File: config.mk
export PLATFORM = asap7
export DESIGN_NAME = timer_ctrl
export DESIGN_NICKNAME = d
export VERILOG_FILES = /design/src/rtl/timer_pkg.sv /design/src/rtl/timer_ctrl_btn_debounce.sv /design/src/rtl/timer_ctrl.sv
export SDC_FILE = /design/constraint.sdc
export NUM_CORES = 1
export LEC_CHECK = 0
export ABC_AREA = 1
export BUFFER_PORTS_ARGS = -buffer_cell BUFx2_ASAP7_75t_R
export CAP_MARGIN = 25
export CELL_PAD_IN_SITES_DETAIL_PLACEMENT = 1
export CELL_PAD_IN_SITES_GLOBAL_PLACEMENT = 1
export CORE_MARGIN = 1
export CORE_UTILIZATION = 45
export CORNER = TC
export DETAILED_ROUTE_END_ITERATION = 6
export PLACE_DENSITY = 0.79
export SYNTH_ARGS = -nofsm -noshare
export SYNTH_HDL_FRONTEND = slang
export SYNTH_SLANG_ARGS = --single-unit
export TNS_END_PERCENT = 1
File: constraint.sdc
# times in ps, capacitances in fF
create_clock -name clk -period 275 [get_ports clk]
set_input_delay 41.25 -clock clk [delete_from_list [all_inputs] [get_ports clk]]
set_output_delay 41.25 -clock clk [all_outputs]
set_load 0.5 [all_outputs]
File: src/rtl/timer_pkg.sv
// ---------------------------------------------------------------------------
// timer_pkg
// Shared definitions for the MM:SS stopwatch controller: the controller
// state encoding, the BCD digit width and the digit limits used to detect
// the seconds rollover (xx:59) and the terminal count (99:59).
// ---------------------------------------------------------------------------
package timer_pkg;

  typedef enum logic [1:0] {
    IDLE  = 2'd0,
    RUN   = 2'd1,
    PAUSE = 2'd2,
    HALT  = 2'd3
  } state_t;

  localparam int DIGIT_W = 4;

  localparam logic [DIGIT_W-1:0] SEC_TENS_MAX = 4'd5;
  localparam logic [DIGIT_W-1:0] DIGIT_MAX    = 4'd9;
  localparam logic [DIGIT_W-1:0] MIN_TENS_MAX = 4'd9;

endpackage

File: src/rtl/timer_ctrl_btn_debounce.sv
// ---------------------------------------------------------------------------
// btn_debounce
// Front-panel button conditioning: 2-flop synchronizer, debounce counter and
// a 1-cycle event pulse on the rising edge of the accepted level.
//
// Ports:
//   clk     in  system clock
//   rst_ni  in  asynchronous active-low reset
//   btn_i   in  raw asynchronous button level, active-high
//   event_o out 1-cycle pulse when a press is accepted
//
// The accepted level flips only once the synchronized level has disagreed
// with it for DEBOUNCE_CYC consecutive cycles; any agreeing cycle restarts
// the count. Releases update the level but produce no event.
// ---------------------------------------------------------------------------
module btn_debounce
  import timer_pkg::*;
#(
  parameter int DEBOUNCE_CYC = 1000000
) (
  input  logic clk,
  input  logic rst_ni,
  input  logic btn_i,
  output logic event_o
);

  localparam int CW = (DEBOUNCE_CYC > 1) ? $clog2(DEBOUNCE_CYC) : 1;
  localparam logic [CW-1:0] CNT_LAST = CW'(DEBOUNCE_CYC - 1);

  logic          sync1_reg;
  logic          sync2_reg;
  logic          level_reg;
  logic          event_reg;
  logic [CW-1:0] cnt_reg;

  always_ff @(posedge clk or negedge rst_ni) begin
    if (!rst_ni) begin
      sync1_reg <= 1'b0;
      sync2_reg <= 1'b0;
      level_reg <= 1'b0;
      event_reg <= 1'b0;
      cnt_reg   <= '0;
    end else begin
      sync1_reg <= btn_i;
      sync2_reg <= sync1_reg;
      event_reg <= 1'b0;
      if (sync2_reg != level_reg) begin
        if (cnt_reg == CNT_LAST) begin
          // Disagreement has lasted DEBOUNCE_CYC cycles: accept it.
          level_reg <= sync2_reg;
          event_reg <= sync2_reg;
          cnt_reg   <= '0;
        end else begin
          cnt_reg <= cnt_reg + 1'b1;
        end
      end else begin
        cnt_reg <= '0;
      end
    end
  end

  assign event_o = event_reg;

endmodule

File: src/rtl/timer_ctrl.sv
// ---------------------------------------------------------------------------
// timer_ctrl
// Run/pause/clear controller for a 4-digit MM:SS stopwatch. Debounces the
// start/stop and clear buttons, prescales clk to the 1 s count tick and
// drives the increment/clear strobes of the seconds (0..59) and minutes
// (0..99) BCD counter pairs.
//
// Ports:
//   clk           in  system clock
//   rst_ni        in  asynchronous active-low reset
//   start_stop_i  in  raw start/stop button
//   clear_i       in  raw clear button
//   sec_ones_i .. min_tens_i  in  current digits read back from the counters
//   sec_incr_o    out 1-cycle increment strobe, seconds pair
//   min_incr_o    out 1-cycle increment strobe, minutes pair
//   clr_o         out 1-cycle clear strobe, both pairs
//   running_o     out registered decode: state is RUN
//   halted_o      out registered decode: state is HALT
// ---------------------------------------------------------------------------
module timer_ctrl
  import timer_pkg::*;
#(
  parameter int TICK_DIV     = 100000000,
  parameter int DEBOUNCE_CYC = 1000000,
  parameter int WRAP_EN      = 0
) (
  input  logic               clk,
  input  logic               rst_ni,
  input  logic               start_stop_i,
  input  logic               clear_i,
  input  logic [DIGIT_W-1:0] sec_ones_i,
  input  logic [DIGIT_W-1:0] sec_tens_i,
  input  logic [DIGIT_W-1:0] min_ones_i,
  input  logic [DIGIT_W-1:0] min_tens_i,
  output logic               sec_incr_o,
  output logic               min_incr_o,
  output logic               clr_o,
  output logic               running_o,
  output logic               halted_o
);

  localparam int PW = $clog2(TICK_DIV);
  localparam logic [PW-1:0] PRESC_LAST = PW'(TICK_DIV - 1);

  logic ss_evt;
  logic clr_evt;

  btn_debounce #(.DEBOUNCE_CYC(DEBOUNCE_CYC)) u_ss_db (
    .clk     (clk),
    .rst_ni  (rst_ni),
    .btn_i   (start_stop_i),
    .event_o (ss_evt)
  );

  btn_debounce #(.DEBOUNCE_CYC(DEBOUNCE_CYC)) u_clr_db (
    .clk     (clk),
    .rst_ni  (rst_ni),
    .btn_i   (clear_i),
    .event_o (clr_evt)
  );

  state_t        state_reg, state_next;
  logic [PW-1:0] presc_reg, presc_next;
  logic          sec_incr_reg, sec_incr_next;
  logic          min_incr_reg, min_incr_next;
  logic          clr_reg, clr_next;
  logic          running_reg;
  logic          halted_reg;

  logic tick;
  logic sec_rollover;
  logic at_max;

  // Digits are stable whenever tick is high, so they can be used directly.
  assign sec_rollover = (sec_tens_i == SEC_TENS_MAX) && (sec_ones_i == DIGIT_MAX);
  assign at_max       = sec_rollover && (min_tens_i == MIN_TENS_MAX) &&
                        (min_ones_i == DIGIT_MAX);
  assign tick         = (state_reg == RUN) && (presc_reg == PRESC_LAST);

  always_comb begin
    state_next    = state_reg;
    presc_next    = presc_reg;
    sec_incr_next = 1'b0;
    min_incr_next = 1'b0;
    clr_next      = 1'b0;

    if (clr_evt) begin
      // Clear overrides everything, including a simultaneous start/stop
      // event and any strobe a coincident tick would have produced.
      state_next = IDLE;
      presc_next = '0;
      clr_next   = 1'b1;
    end else begin
      case (state_reg)
        IDLE: begin
          if (ss_evt) begin
            state_next = RUN;
            presc_next = '0;
          end
        end
        RUN: begin
          if (tick) begin
            presc_next = '0;
            if (at_max && (WRAP_EN == 0)) begin
              state_next = HALT;
            end else begin
              sec_incr_next = 1'b1;
              min_incr_next = sec_rollover;
              if (ss_evt) state_next = PAUSE;
            end
          end else begin
            presc_next = presc_reg + 1'b1;
            if (ss_evt) state_next = PAUSE;
          end
        end
        PAUSE: begin
          // Prescaler holds so the fractional second survives the pause.
          if (ss_evt) state_next = RUN;
        end
        HALT: begin
          // Only a clear event leaves HALT.
        end
        default: begin
          state_next = IDLE;
        end
      endcase
    end
  end

  always_ff @(posedge clk or negedge rst_ni) begin
    if (!rst_ni) begin
      state_reg    <= IDLE;
      presc_reg    <= '0;
      sec_incr_reg <= 1'b0;
      min_incr_reg <= 1'b0;
      clr_reg      <= 1'b0;
      running_reg  <= 1'b0;
      halted_reg   <= 1'b0;
    end else begin
      state_reg    <= state_next;
      presc_reg    <= presc_next;
      sec_incr_reg <= sec_incr_next;
      min_incr_reg <= min_incr_next;
      clr_reg      <= clr_next;
      // Status flags decode the registered state, one cycle behind it.
      running_reg  <= (state_reg == RUN);
      halted_reg   <= (state_reg == HALT);
    end
  end

  assign sec_incr_o = sec_incr_reg;
  assign min_incr_o = min_incr_reg;
  assign clr_o      = clr_reg;
  assign running_o  = running_reg;
  assign halted_o   = halted_reg;

endmodule
# After elaboration in Yosys (flattened, before gate mapping)
# Index checks and enable logic that the tools add are counted.
dict set report totals {
  regBits 82
  in_bits 20
  out_inout_bits 5
  elab_cells 73
}
dict set report op_classes {
  n_addsub 3
  n_eq_ne 14
  n_mux 27
  reduce_logical 12
}
# cell n
set op_table {}
lappend op_table {{$mux W27} 3}
lappend op_table {{$mux W20} 4}
lappend op_table {{$pmux W27 S2} 1}
lappend op_table {{$add A20 B1 Y20 const B} 2}
lappend op_table {{$eq A20 B20 Y1 const B} 2}
lappend op_table {{$add A27 B1 Y27 const B} 1}
lappend op_table {{$eq A27 B27 Y1 const B} 1}
lappend op_table {{$mux W1} 13}
lappend op_table {{$eq A4 B4 Y1 const B} 3}
lappend op_table {{$mux W2} 5}
lappend op_table {{$reduce_and A2 Y1} 4}
lappend op_table {{$ne A3 B1 Y1 const B} 2}
lappend op_table {{$reduce_bool A3 Y1} 2}
lappend op_table {{$eq A2 B2 Y1 const B} 2}
lappend op_table {{$eq A4 B3 Y1 const B} 1}
lappend op_table {{$logic_and A1 B1 Y1} 4}
lappend op_table {{$pmux W2 S2} 1}
lappend op_table {{$eq A2 B1 Y1 const B} 1}
lappend op_table {{$logic_not A2 Y1} 1}
lappend op_table {{$ne A1 B1 Y1} 2}
lappend op_table {{$reduce_or A2 Y1} 1}

# Longest topological paths before layout
# Gate-level depths: netlist of the first run.
dict set report depth {
  depth_word 8
  depth_mapped 9
  mapped_depth_nobuf 9
}

# Hierarchy
# From an unflattened synthesis of the first run, not the netlist that was laid out.
dict set report unflattened {
  cells_unflattened 591
  area_unflattened_um2 80.073
}
# module instances cells_per_inst area_each_um2 seq_area_each_um2
set by_module_without_submodules {}
lappend by_module_without_submodules {btn_debounce 2 149 20.893 9.098}
lappend by_module_without_submodules {timer_ctrl 1 293 38.287 12.889}

# Least setup slack after synthesis of the first run
# Ideal clock, no wire load.
dict set report synth_path {
  path_kind {flip-flop to flip-flop}
  start {register presc_reg[4]}
  end {register presc_reg[25]}
  setup_time_ps 27.1
  arrival_ps 246.8
  t_required_ps 247.9
  path_slack_ps 1.1
  path_stages_with_launch 10
  path_buffers 1
  period_less_slack_ps 273.9
  cell_sequence {DFFASRHQNx1 -> NOR2x2 -> NAND2x2 -> NOR2x2 -> INVx2 -> NOR2x1 -> AOI21x1 -> BUFx6f -> OAI21x1 -> OAI21x1}
}
dict set report synth_between {
  elab_chain_len 5
  word_cells_on_any_way 6
  classes_between {add/sub (1); eq/ne (1); mux (3); reduce/logical (1)}
}
# item line
set synth_lines {}
lappend synth_lines {{from (decl)} timer_ctrl.sv:63} ;# logic [PW-1:0] presc_reg, presc_next;
lappend synth_lines {{from (signal assigned)} timer_ctrl.sv:141} ;# presc_reg <= presc_next;
lappend synth_lines {{branches (longest 2 deep; another with $add A27 B1 Y27)} --}
lappend synth_lines {{$mux W27 *} timer_ctrl.sv:102} ;# if (tick) begin
lappend synth_lines {{$pmux W27 S2 *} timer_ctrl.sv:94} ;# case (state_reg)
lappend synth_lines {{$mux W27 *} timer_ctrl.sv:87} ;# if (clr_evt) begin
# Every way passes the cells marked *.
# A chain may end at the register's enable or synchronous reset.

# Worst setup path in the final report of the first run
dict set report layout_path {
  start {register presc_reg[5]}
  end {register presc_reg[21]}
}
# Same word-level chain as after synthesis.

==> results of run 1 <==
==> routing by layer <==
| layer | routed length (um) | track usage (%) | part of all wire, % | vias to the layer above |
|---|---|---|---|---|
| M1 | - | - | - | 1995 |
| M2 | 542 | 17.1 | 37 | 2883 |
| M3 | 822 | 19.1 | 56 | 142 |
| M4 | 63 | 1.87 | 4.3 | 27 |
| M5 | 32 | 1.93 | 2.2 | 0 |
| M6 | 0 | 0 | 0 | 0 |
| M7 | 0 | 0 | 0 | - |
==> repair_timing <==
action                                  in CTS  in global routing
endpoints found under the setup margin      13                 30
endpoints found under the hold margin       16                  0
gates resized for setup                      1                  7
hold buffers                                 6                  0
setup buffers                                5                  8
pin swaps                                    3                  7
==> through the flow <==
stage / setup TNS [ps] / setup WS, ps / power (uW) / util [%]
2_1_floorplan: 0 / 1.08 / 231 / -
3_3_place_gp: 0 / 3.78 / 246 / 52.4
3_5_place_dp: -23.9 / -10.6 / 247 / 52.4
4_1_cts: -2.23 / -2.23 / 472 / 54.2
5_1_grt: -25.0 / -5.92 / 485 / 55.0
6_report: 0 / 3.49 / 469 / 55.0
==> cells by family after synthesis <==
group,share of synthesized area (%)
simple gates,37.0
buf+inv,6.46
flops,42.0
compound gates,11.3
xor+xnor,3.25
other cells,0.0591
==> layout make-up <==
class | instances | area, sq um
repair buffers | 83 | 7.17
inverters | 93 | 4.20
fillers | 1169 | 73.1
flip-flops and latches | 82 | 31.1
well taps | 94 | 2.74
tie cells | 82 | 3.59
clock buffers | 10 | 1.12
clock inverters | 6 | 0.802
multi-input cells | 368 | 38.5
==> power by group through the flow <==
stage,combinational [uW],clock [uW],sequential (uW)
floorplan,18.9,0,212
global placement,34.3,0,212
detailed placement,34.8,0,212
CTS,37.4,229,205
global route,41.1,239,205
finish,38.3,226,205
==> worst max-delay path, stage by stage (launching register included) <==
cell and delay, ps:
DFFASRHQNx1 74, NOR2x2 20, NAND2x2 21, NOR2x2 26
BUFx3 28, NAND3x2 18, NOR2x1 23, NAND2x1 14
AND3x2 28
==> worst paths after layout <==
check	slack, ps	to	start
setup / recovery	3	presc_reg[21]	presc_reg[5]
hold / removal	5	min_incr_o	sec_ones_i[3]
setup reg to reg	3	presc_reg[21]	presc_reg[5]
hold reg to reg	44	u_ss_db.sync2_reg	u_ss_db.sync1_reg
max in group asynchronous	225	presc_reg[13]	rst_ni
min in group asynchronous	8	presc_reg[24]	rst_ni
==> layout by cell type, fill, tap and decap left out, types with 28 or more instances in the layout <==
cell type    synthesis  final
AND2x2              28     28
AND3x1              47     45
BUFx2                5     30
BUFx3                1     47
DFFASRHQNx1         82     82
INVx1               86     85
NAND2x1             75     73
NOR2x1              69     68
OAI21x1             29     29
TIEHIx1              1     82
==> results by group, run 1 <==
Critical path
  – R2R cell count: 8
  – CP Max Fanout: 6
  – Required @ worst endpoint: 324 ps
  – Setup crit start kind: register
  – Critical path class: reg -> reg
  – Crit end category: register
  – CP arrival: 320 ps

Detailed routing
  – Initial DRC count: 108
  – Routed wire length: 1460 um
  – Vias post-DR: about 5000
  – WL per Instance: 1.79 um
  – DR DRC count: 0
  – Antenna viol nets, final: 0
  – Vias per inst: 6.17
  – TritonRoute pass-1 iters: 3

Power
  – Reg power frac: 43.7%
  – Int Pwr: 303 uW
  – Peak supply drop: 2.66 mV
  – Clk network pwr share: 48.2%
  – P_sw: 166 uW
  – Leakage: 0.0676 uW
  – Sw Ratio: 35.5%
  – Pwr Density: 5260 mW/mm^2
  – Comb power frac: 8.2%

Clock network
  – Root Driver: BUFx4
  – Clock buffer depth: 2
  – CTS clk-pin slew, worst paths: 28 ps
  – CTS Buf Count: 9
  – Clock latency on the worst-skew pair: 66 ps
  – CTS tree: done
  – Clock sink count: between 80 and 90
  – H-tree depth: 3

Timing
  – Measured slew at the worst slew-check pin: 85.5 ps
  – Setup violators final: 0
  – Slew margin rel.: 73.3%
  – Final hold slack: 5.42 ps
  – Max Freq: roughly 3700 MHz
  – Slew Viols, Final: 0
  – Final worst-path cycle share: 98.7%
  – Clock Skew: 4.99 ps
  – RSZ-0062 raised after global routing: true
  – Hold Fails Final Rpt: 0
  – Final min period: between 200 and 300 ps

Logic synthesis
  – Prevailing post-synth register cell: DFFASRHQNx1
  – Leading post-synthesis cells by cell area: DFFASRHQNx1 (42%), NAND2x1 (8.9%), NOR2x1 (8.2%)
  – Cell Area, Synth: 74.0 sq um
  – Cell taking the most area after synthesis: DFFASRHQNx1
  – Yosys Warn Count: 1
  – Most numerous cell in the Yosys netlist: INVx1
  – Post-synthesis sequential area ratio: a little over two fifths
  – Synth top area share: 42.0%
  – Average size of a mapped cell: around 0.13 sq um
  – Most common library cells after synthesis: INVx1 (86), DFFASRHQNx1 (82), NAND2x1 (75), NOR2x1 (69), AND3x1 (47)
  – Post-synth ARST share: 100%
  – Seq cells post-synth: 82
  – Synthesized instance count: 551
  – Yosys cell types: 33

Global routing
  – Pin count of the biggest net entering global routing: 30
  – Vias in the first global route: 5199
  – Grt total ovfl: 0
  – Total GRT Usage: 8.30%
  – First-pass GRT wire length: 2420 um

Floorplan
  – Initial Utilization: 45.6%
  – Top Ports: 25
  – Die H: 14.8 um
  – Core ar.: between 150 and 200 sq um
  – FP Rows: 47
  – Die W: 14.8 um
  – DIE AREA: between 200 and 250 sq um

Placed design
  – Cells after DPL: 783
  – IO buf count: 24
  – DP Wirelength: 1140 um
  – GPL Wtd Cong: 0.584
  – DP Area: 85.1 sq um

Status
  – Outcome: completed

Finish
  – Final nets: 739
  – Fraction of layout cells with a size suffix above 1: 26.2%
  – Max reg flops: 27
  – Area Growth Syn to Fin: 20.6%
  – Fin cells: a little over 800
  – Fin area: around 89 sq um
  – N_diodes: 0

Min path
  – HP Class: in -> reg
  – Worst Hold Depth: 3

Run
  – Max_cap viols: 0
Power figures use the tool's default switching activity.
==> run 2: changes to the inputs <==
ABC_AREA = default   (was 1)
MAX_ROUTING_LAYER = M5   (was default)
PLACE_DENSITY = 0.78   (was 0.79)
==> run 2 against run 1 <==
Against the previous run: the flow now finishes with violations (setup timing); sequential power shrank 2%; worst hold slack got worse by 1.7 ps; worst setup slack worse by 35 ps; critical endpoint is now presc_reg[26].
==> results by group, run 2 <==
Logic synthesis
  – Yosys cell types: 32 (-3.0%)
  – Synthesized instance count: 418 (-24%)
  – Yosys Warn Count: 1 (unchanged)
  – Cell Area, Synth: 62.2 sq um (-16%)
  – Most numerous cell in the Yosys netlist: DFFASRHQNx1
  – Synth top area share: 50.0% (+8.0 points)
  – Most common library cells after synthesis: DFFASRHQNx1 (82), INVx1 (54), AND3x1 (42), NAND2x1 (32), OR3x1 (28)
  – Prevailing post-synth register cell: DFFASRHQNx1
  – Seq cells post-synth: 82 (unchanged)
  – Average size of a mapped cell: 0.149 sq um (+11%)
  – Leading post-synthesis cells by cell area: DFFASRHQNx1 (50%), AND3x1 (5.9%), NAND2x1 (4.5%)
  – Cell taking the most area after synthesis: DFFASRHQNx1
  – Post-synthesis sequential area ratio: 50.0% (+8.0 points)
  – Post-synth ARST share: 100% (unchanged)

Critical path
  – Critical R2R Capture: presc_reg[26]
  – CP arrival: 367 ps (+47 ps)
  – Internal reg-to-reg setup slack: -32 ps (-35 ps)
  – CP Max Fanout: 7 (+1)
  – Critical path class: reg -> reg
  – Required @ worst endpoint: 335 ps (+11 ps)
  – Crit path from: presc_reg[4]
  – Crit end category: register
  – Worst R2R Start: presc_reg[4]
  – Setup crit start kind: register
  – Crit path to: presc_reg[26]
  – R2R cell count: 7 (-1)

Floorplan
  – Top Ports: 25 (unchanged)
  – DIE AREA: 189 sq um (-14%)
  – Core ar.: 136 sq um (-16%)
  – Initial Utilization: 45.7% (+0.14 points)
  – FP Rows: 43 (-8.5%)
  – Die W: 13.8 um (-7.2%)
  – Die H: 13.8 um (-7.2%)

Finish
  – Most frequent cells in the layout: DFFASRHQNx1 (82), TIEHIx1 (82), BUFx3 (79), INVx1 (53), AND3x1 (41)
  – Area of the multi-input gates: 27.6 sq um (-28%)
  – Area occupied by registers: 31.1 sq um (unchanged)
  – Fillers: 983 (-16%)
  – Fraction of layout cells with a size suffix above 1: 32.5% (+6.3 points)
  – Final nets: 625 (-15%)
  – N_diodes: 0 (unchanged)
  – Max reg flops: 27 (unchanged)
  – Area Growth Syn to Fin: 25.9%

Detailed routing
  – Vias per inst: 6.40 (+3.8%)
  – Antenna viol nets, final: 0 (unchanged)
  – Routed wire length: 1220 um (-16%)
  – WL M3: 667 um (-19%)
  – M2 Routed Length: 465 um (-14%)
  – TritonRoute pass-1 iters: 4 (+1)
  – M4 WL post-DR: 51 um (-19%)
  – Vias post-DR: 4451 (-12%)
  – DR DRC count: 0 (unchanged)
  – Initial DRC count: 66 (-39%)
  – WL per Instance: 1.76 um (-1.5%)

Power
  – Pwr Density: 5930 mW/mm^2 (+13%)
  – Peak supply drop: 2.60 mV (-2.0%)
  – Leakage: 0.0637 uW (-5.7%)
  – Power Total: 464 uW (-1.1%)

Min path
  – HP Class: in -> async

Global routing
  – Pin count of the biggest net entering global routing: 83 (+180%)
  – First-pass GRT wire length: 2080 um (-14%)
  – Vias in the first global route: 4546 (-13%)
  – Grt total ovfl: 0 (unchanged)
  – Total GRT Usage: 10.9% (+2.6 points)

Timing
  – Setup violators final: 42 (+42)
  – Final min period: 307 ps (+35.3 ps)
  – Hold Fails Final Rpt: 0 (unchanged)
  – Final hold slack: 3.77 ps (-1.65 ps)
  – Clock Skew: 4.05 ps (-0.942 ps)
  – Measured slew at the worst slew-check pin: 209 ps (+123 ps)
  – Max Freq: 3260 MHz (-11%)
  – Final worst slack: -31.8 ps (-35.3 ps)
  – RSZ-0062 raised after global routing: true
  – Slew margin rel.: 34.8% (-38 points)
  – Final worst-path cycle share: 112% (+13 points)
  – Slew Viols, Final: 0 (unchanged)

Run
  – Max_cap viols: 0 (unchanged)

Clock network
  – CTS Buf Count: 9 (unchanged)
  – H-tree depth: 3 (unchanged)
  – Root Driver: BUFx4
  – CTS tree: done
  – Clock latency on the worst-skew pair: 64 ps (-2 ps)
  – Setup Fix Bufs, Post-CTS: 0 (-5)
  – Clock sink count: 82 (unchanged)
  – CTS clk-pin slew, worst paths: 24 ps (-4 ps)
  – Clock buffer depth: 2 (unchanged)

Placed design
  – IO buf count: 24 (unchanged)
  – DP Wirelength: 932 um (-18%)
  – Dpl ws: -31.5 ps (-20.9 ps)
  – GPL Wtd Cong: 0.576 (-1.5%)

Status
  – Failing checks: setup timing
  – Outcome: finished, violations left
run 2: worst min-delay path by stage:
stage / cells after the start / endpoint / slack [ps]
4_1_cts: 2 / presc_reg[13] / 6
3_3_place_gp: 1 / u_clr_db.sync1_reg / 47
3_5_place_dp: 1 / u_clr_db.sync1_reg / 47
2_1_floorplan: 0 / clr_o / 20
5_1_grt: 3 / presc_reg[16] / 4
6_report: 3 / presc_reg[13] / 4
run 2: where the power goes:
part / leakage [uW] / internal (uW) / switching, uW
clock: 0.00214 / 110 / 115
combinational: 0.0499 / 13.4 / 24.5
sequential: 0.0117 / 199 / 1.75
run 2: kinds of logic (layout without fill, tap and decap cells):
logic type	after synthesis	in the layout	share of synthesized area, %
AND/OR/NAND/NOR	200	200	30.1
flip-flops	82	82	50.0
buffers and inverters	70	180	5.88
AO/OA/AOI/OAI	50	50	10.0
XOR/XNOR	15	15	3.94
other	1	82	0.0703
run 2: timing repair:
action / 4_1_cts / 5_1_grt
hold endpoints to repair: 2 / 10
hold buffers: 4 / 1
pin swaps: 27 / 5
endpoints found under the setup margin: 42 / 46
resized for setup: 6 / 4
run 2: worst max-delay path, cell delays in order, from the launching register on:
cell and delay (ps):
DFFASRHQNx1 78, OR4x1 47, BUFx3 26, OR2x2 26
OR3x1 38, BUFx3 31, OR4x1 38, AND3x1 17
run 2: area by class of cell:
cell class,count,share of cell area [%]
clock buffer,14,2.10
clock inverter,1,0.0931
inverter,54,3.03
multi-input combinational,265,35.2
sequential,82,39.7
tap,86,3.20
tie,82,4.58
timing repair buffer,111,12.1
run 2: metal layers:
layer	share of wire, %	vias up	GRT usage [%]
M7	0	-	-
M6	0	0	-
M5	3.3	0	3.26
M4	4.2	33	1.51
M3	55	163	18.3
M2	38	2522	17.7
M1	-	1733	-
run 2: metrics by stage:
step	instance area, sq um	util, %	cells	setup TNS (ps)
final	78.3	57.6	695	-704
after global routing	78.3	57.6	695	-1054
after CTS	78.1	57.4	694	-711
after detailed placement	75.9	55.8	675	-713
after global placement	75.9	55.8	675	-517
after floorplan	65.7	-	499	-658
==> run 3: changes to the inputs <==
CORE_UTILIZATION = 47   (was 45)
CTS_BUF_LIST = BUFx8_ASAP7_75t_R   (was default)
PLACE_DENSITY = 0.81   (was 0.78)
==> run 3 against run 2 <==
Against the previous run: the run still ends with setup timing unresolved; combinational power hardly changed; core utilization up 3.8 points; clock power grew 8.9%; total power increased by 4.6%; fmax grew 3.9%; sequential power is essentially flat; critical path depth shrank 2; sequential share of layout area down 0.70 points; die area shrank 3.6%; worst hold slack improved by 0.31 ps; critical endpoint is now u_ss_db.cnt_reg[13]; highest routed layer unchanged.
==> results by group, run 3 (synthesized netlist as in run 2, its figures left out) <==
Clock network
  – Root Driver: BUFx8
  – CTS tree: done
  – Clock latency on the worst-skew pair: 55 ps (-10 ps)
  – H-tree depth: 3 (unchanged)
  – Clock sink count: 82 (unchanged)
  – Clock buffer depth: 2 (unchanged)
  – CTS Buf Count: 9 (unchanged)
  – CTS clk-pin slew, worst paths: 17 ps (-7 ps)

Timing
  – Clock Skew: 3.76 ps (-0.292 ps)
  – Final worst-path cycle share: 107% (-4.2 points)
  – Setup violators final: 38 (-9.5%)
  – Final worst slack: -20.2 ps (+11.6 ps)
  – Max Freq: 3390 MHz (+3.9%)
  – Slew Viols, Final: 0 (unchanged)
  – Slew margin rel.: 52.9% (+18 points)
  – Final hold slack: 4.08 ps (+0.314 ps)
  – Final min period: 295 ps (-11.6 ps)
  – RSZ-0062 raised after global routing: true
  – Measured slew at the worst slew-check pin: 151 ps (-57.8 ps)
  – Hold Fails Final Rpt: 0 (unchanged)

Power
  – Peak supply drop: 2.66 mV (+2.1%)
  – Leakage: 0.0672 uW (+5.4%)
  – Pwr Density: 6090 mW/mm^2 (+2.8%)

Global routing
  – Pin count of the biggest net entering global routing: 83 (unchanged)
  – Grt total ovfl: 0 (unchanged)
  – Vias in the first global route: 4557 (+0.24%)
  – Total GRT Usage: 11.6% (+0.67 points)
  – First-pass GRT wire length: 2090 um (+0.29%)

Finish
  – Final nets: 638 (+2.1%)
  – Fillers: 972 (-1.1%)
  – Fin area: 79.7 sq um (+1.8%)
  – Most frequent cells in the layout: BUFx3 (93), DFFASRHQNx1 (82), TIEHIx1 (82), INVx1 (54), AND3x1 (42)
  – Fraction of layout cells with a size suffix above 1: 33.6% (+1.1 points)
  – Area Growth Syn to Fin: 28.2%
  – Commonest non-fill, non-tap cell in the layout: BUFx3
  – N_diodes: 0 (unchanged)
  – Max reg flops: 27 (unchanged)

Detailed routing
  – TritonRoute pass-1 iters: 3 (-1)
  – Routed wire length: 1240 um (+1.2%)
  – Vias post-DR: 4542 (+2.0%)
  – WL per Instance: 1.75 um (-0.35%)
  – Antenna viol nets, final: 0 (unchanged)
  – DR DRC count: 0 (unchanged)
  – Initial DRC count: 172 (+160%)
  – Vias per inst: 6.43 (+0.45%)

Floorplan
  – FP Rows: 42 (-2.3%)
  – DIE AREA: 182 sq um (-3.6%)
  – Top Ports: 25 (unchanged)
  – Initial Utilization: 47.9% (+2.2 points)
  – Core ar.: 130 sq um (-4.6%)
  – Die W: 13.5 um (-1.8%)
  – Die H: 13.5 um (-1.8%)

Status
  – Failing checks: setup timing
  – Outcome: finished, violations left

Critical path
  – CP arrival: 333 ps (-34 ps)
  – Critical path class: reg -> reg
  – Required @ worst endpoint: 313 ps (-22 ps)
  – Crit end category: register
  – Setup crit start kind: register
  – CP Max Fanout: 3 (-4)

Min path
  – HP Class: in -> reg

Run
  – Max_cap viols: 0 (unchanged)

Placed design
  – IO buf count: 24 (unchanged)
  – DP Area: 76.6 sq um (+0.92%)
  – GPL Wtd Cong: 0.594 (+3.2%)
  – DP Wirelength: 917 um (-1.6%)
  – Dpl ws: -27.7 ps (+3.83 ps)
[run 3: cell types whose count changed in the layout (fill, tap and decap cells not counted), sizes merged]
cell	change
BUF	+8
INV	+5
[run 3: worst paths after layout]
path | startpoint | end | slack, ps | depth (start not counted)
worst max-delay path | u_ss_db.cnt_reg[2] | u_ss_db.cnt_reg[13] | -20 | 5
min in group asynchronous | rst_ni | presc_reg[6] | 19 | 3
worst max register to register | u_ss_db.cnt_reg[2] | u_ss_db.cnt_reg[13] | -20 | 5
worst min-delay path | clear_i | u_clr_db.sync1_reg | 4 | 2
max in group asynchronous | rst_ni | u_ss_db.cnt_reg[0] | 204 | 3
worst min register to register | u_clr_db.sync1_reg | u_clr_db.sync2_reg | 47 | 1
[run 3: area by class of cell]
class	count	area [sq um]	share of cell area, %
clock inverter	6	0.408	0.512
tie	82	3.59	4.50
clock buffer	9	1.57	1.98
inverter	54	2.36	2.96
tap	84	2.45	3.07
sequential	82	31.1	39.0
multi-input combinational	265	27.5	34.5
timing repair buffer	124	10.7	13.5
[run 3: what timing repair did]
item	4_1_cts	5_1_grt
pin swaps	30	14
setup buffers	5	4
hold buffers	2	1
setup endpoints to repair	39	46
endpoints found under the hold margin	2	1
resized for setup	2	2
[run 3: stage by stage]
| step | total power, uW | std cells | TNS [ps] | util, % |
|---|---|---|---|---|
| CTS | 488 | 701 | -283 | 61.0 |
| finish | 486 | 706 | -316 | 61.4 |
| floorplan | 227 | 499 | -658 | - |
| detailed placement | 244 | 679 | -433 | 59.0 |
| global placement | 243 | 679 | -277 | 59.0 |
| global route | 503 | 706 | -631 | 61.4 |
[run 3: critical path: stages, from the launching register on]
cell and delay [ps]:
DFFASRHQNx1 62, OR5x1 58, OR5x1 46, OR5x1 55, XOR2x2 39, AND2x4 18
[run 3: where the power goes]
group | leakage [uW] | internal, uW | total [uW] | switching, uW
registers | 0.0117 | 200 | 202 | 1.80
clock network | 0.00256 | 119 | 245 | 127
logic | 0.0529 | 13.6 | 38.2 | 24.6
total | 0.0672 | 333 | 486 | 153
[run 3: per-layer routing]
metal	track usage (%)	routed length [um]	share of wire [%]	vias to the layer above
M1	-	-	-	1759
M2	18.2	445	36	2585
M3	20.2	693	56	168
M4	1.77	69	5.6	30
M5	2.89	29	2.3	0
M6	-	0	0	0
M7	-	0	0	-
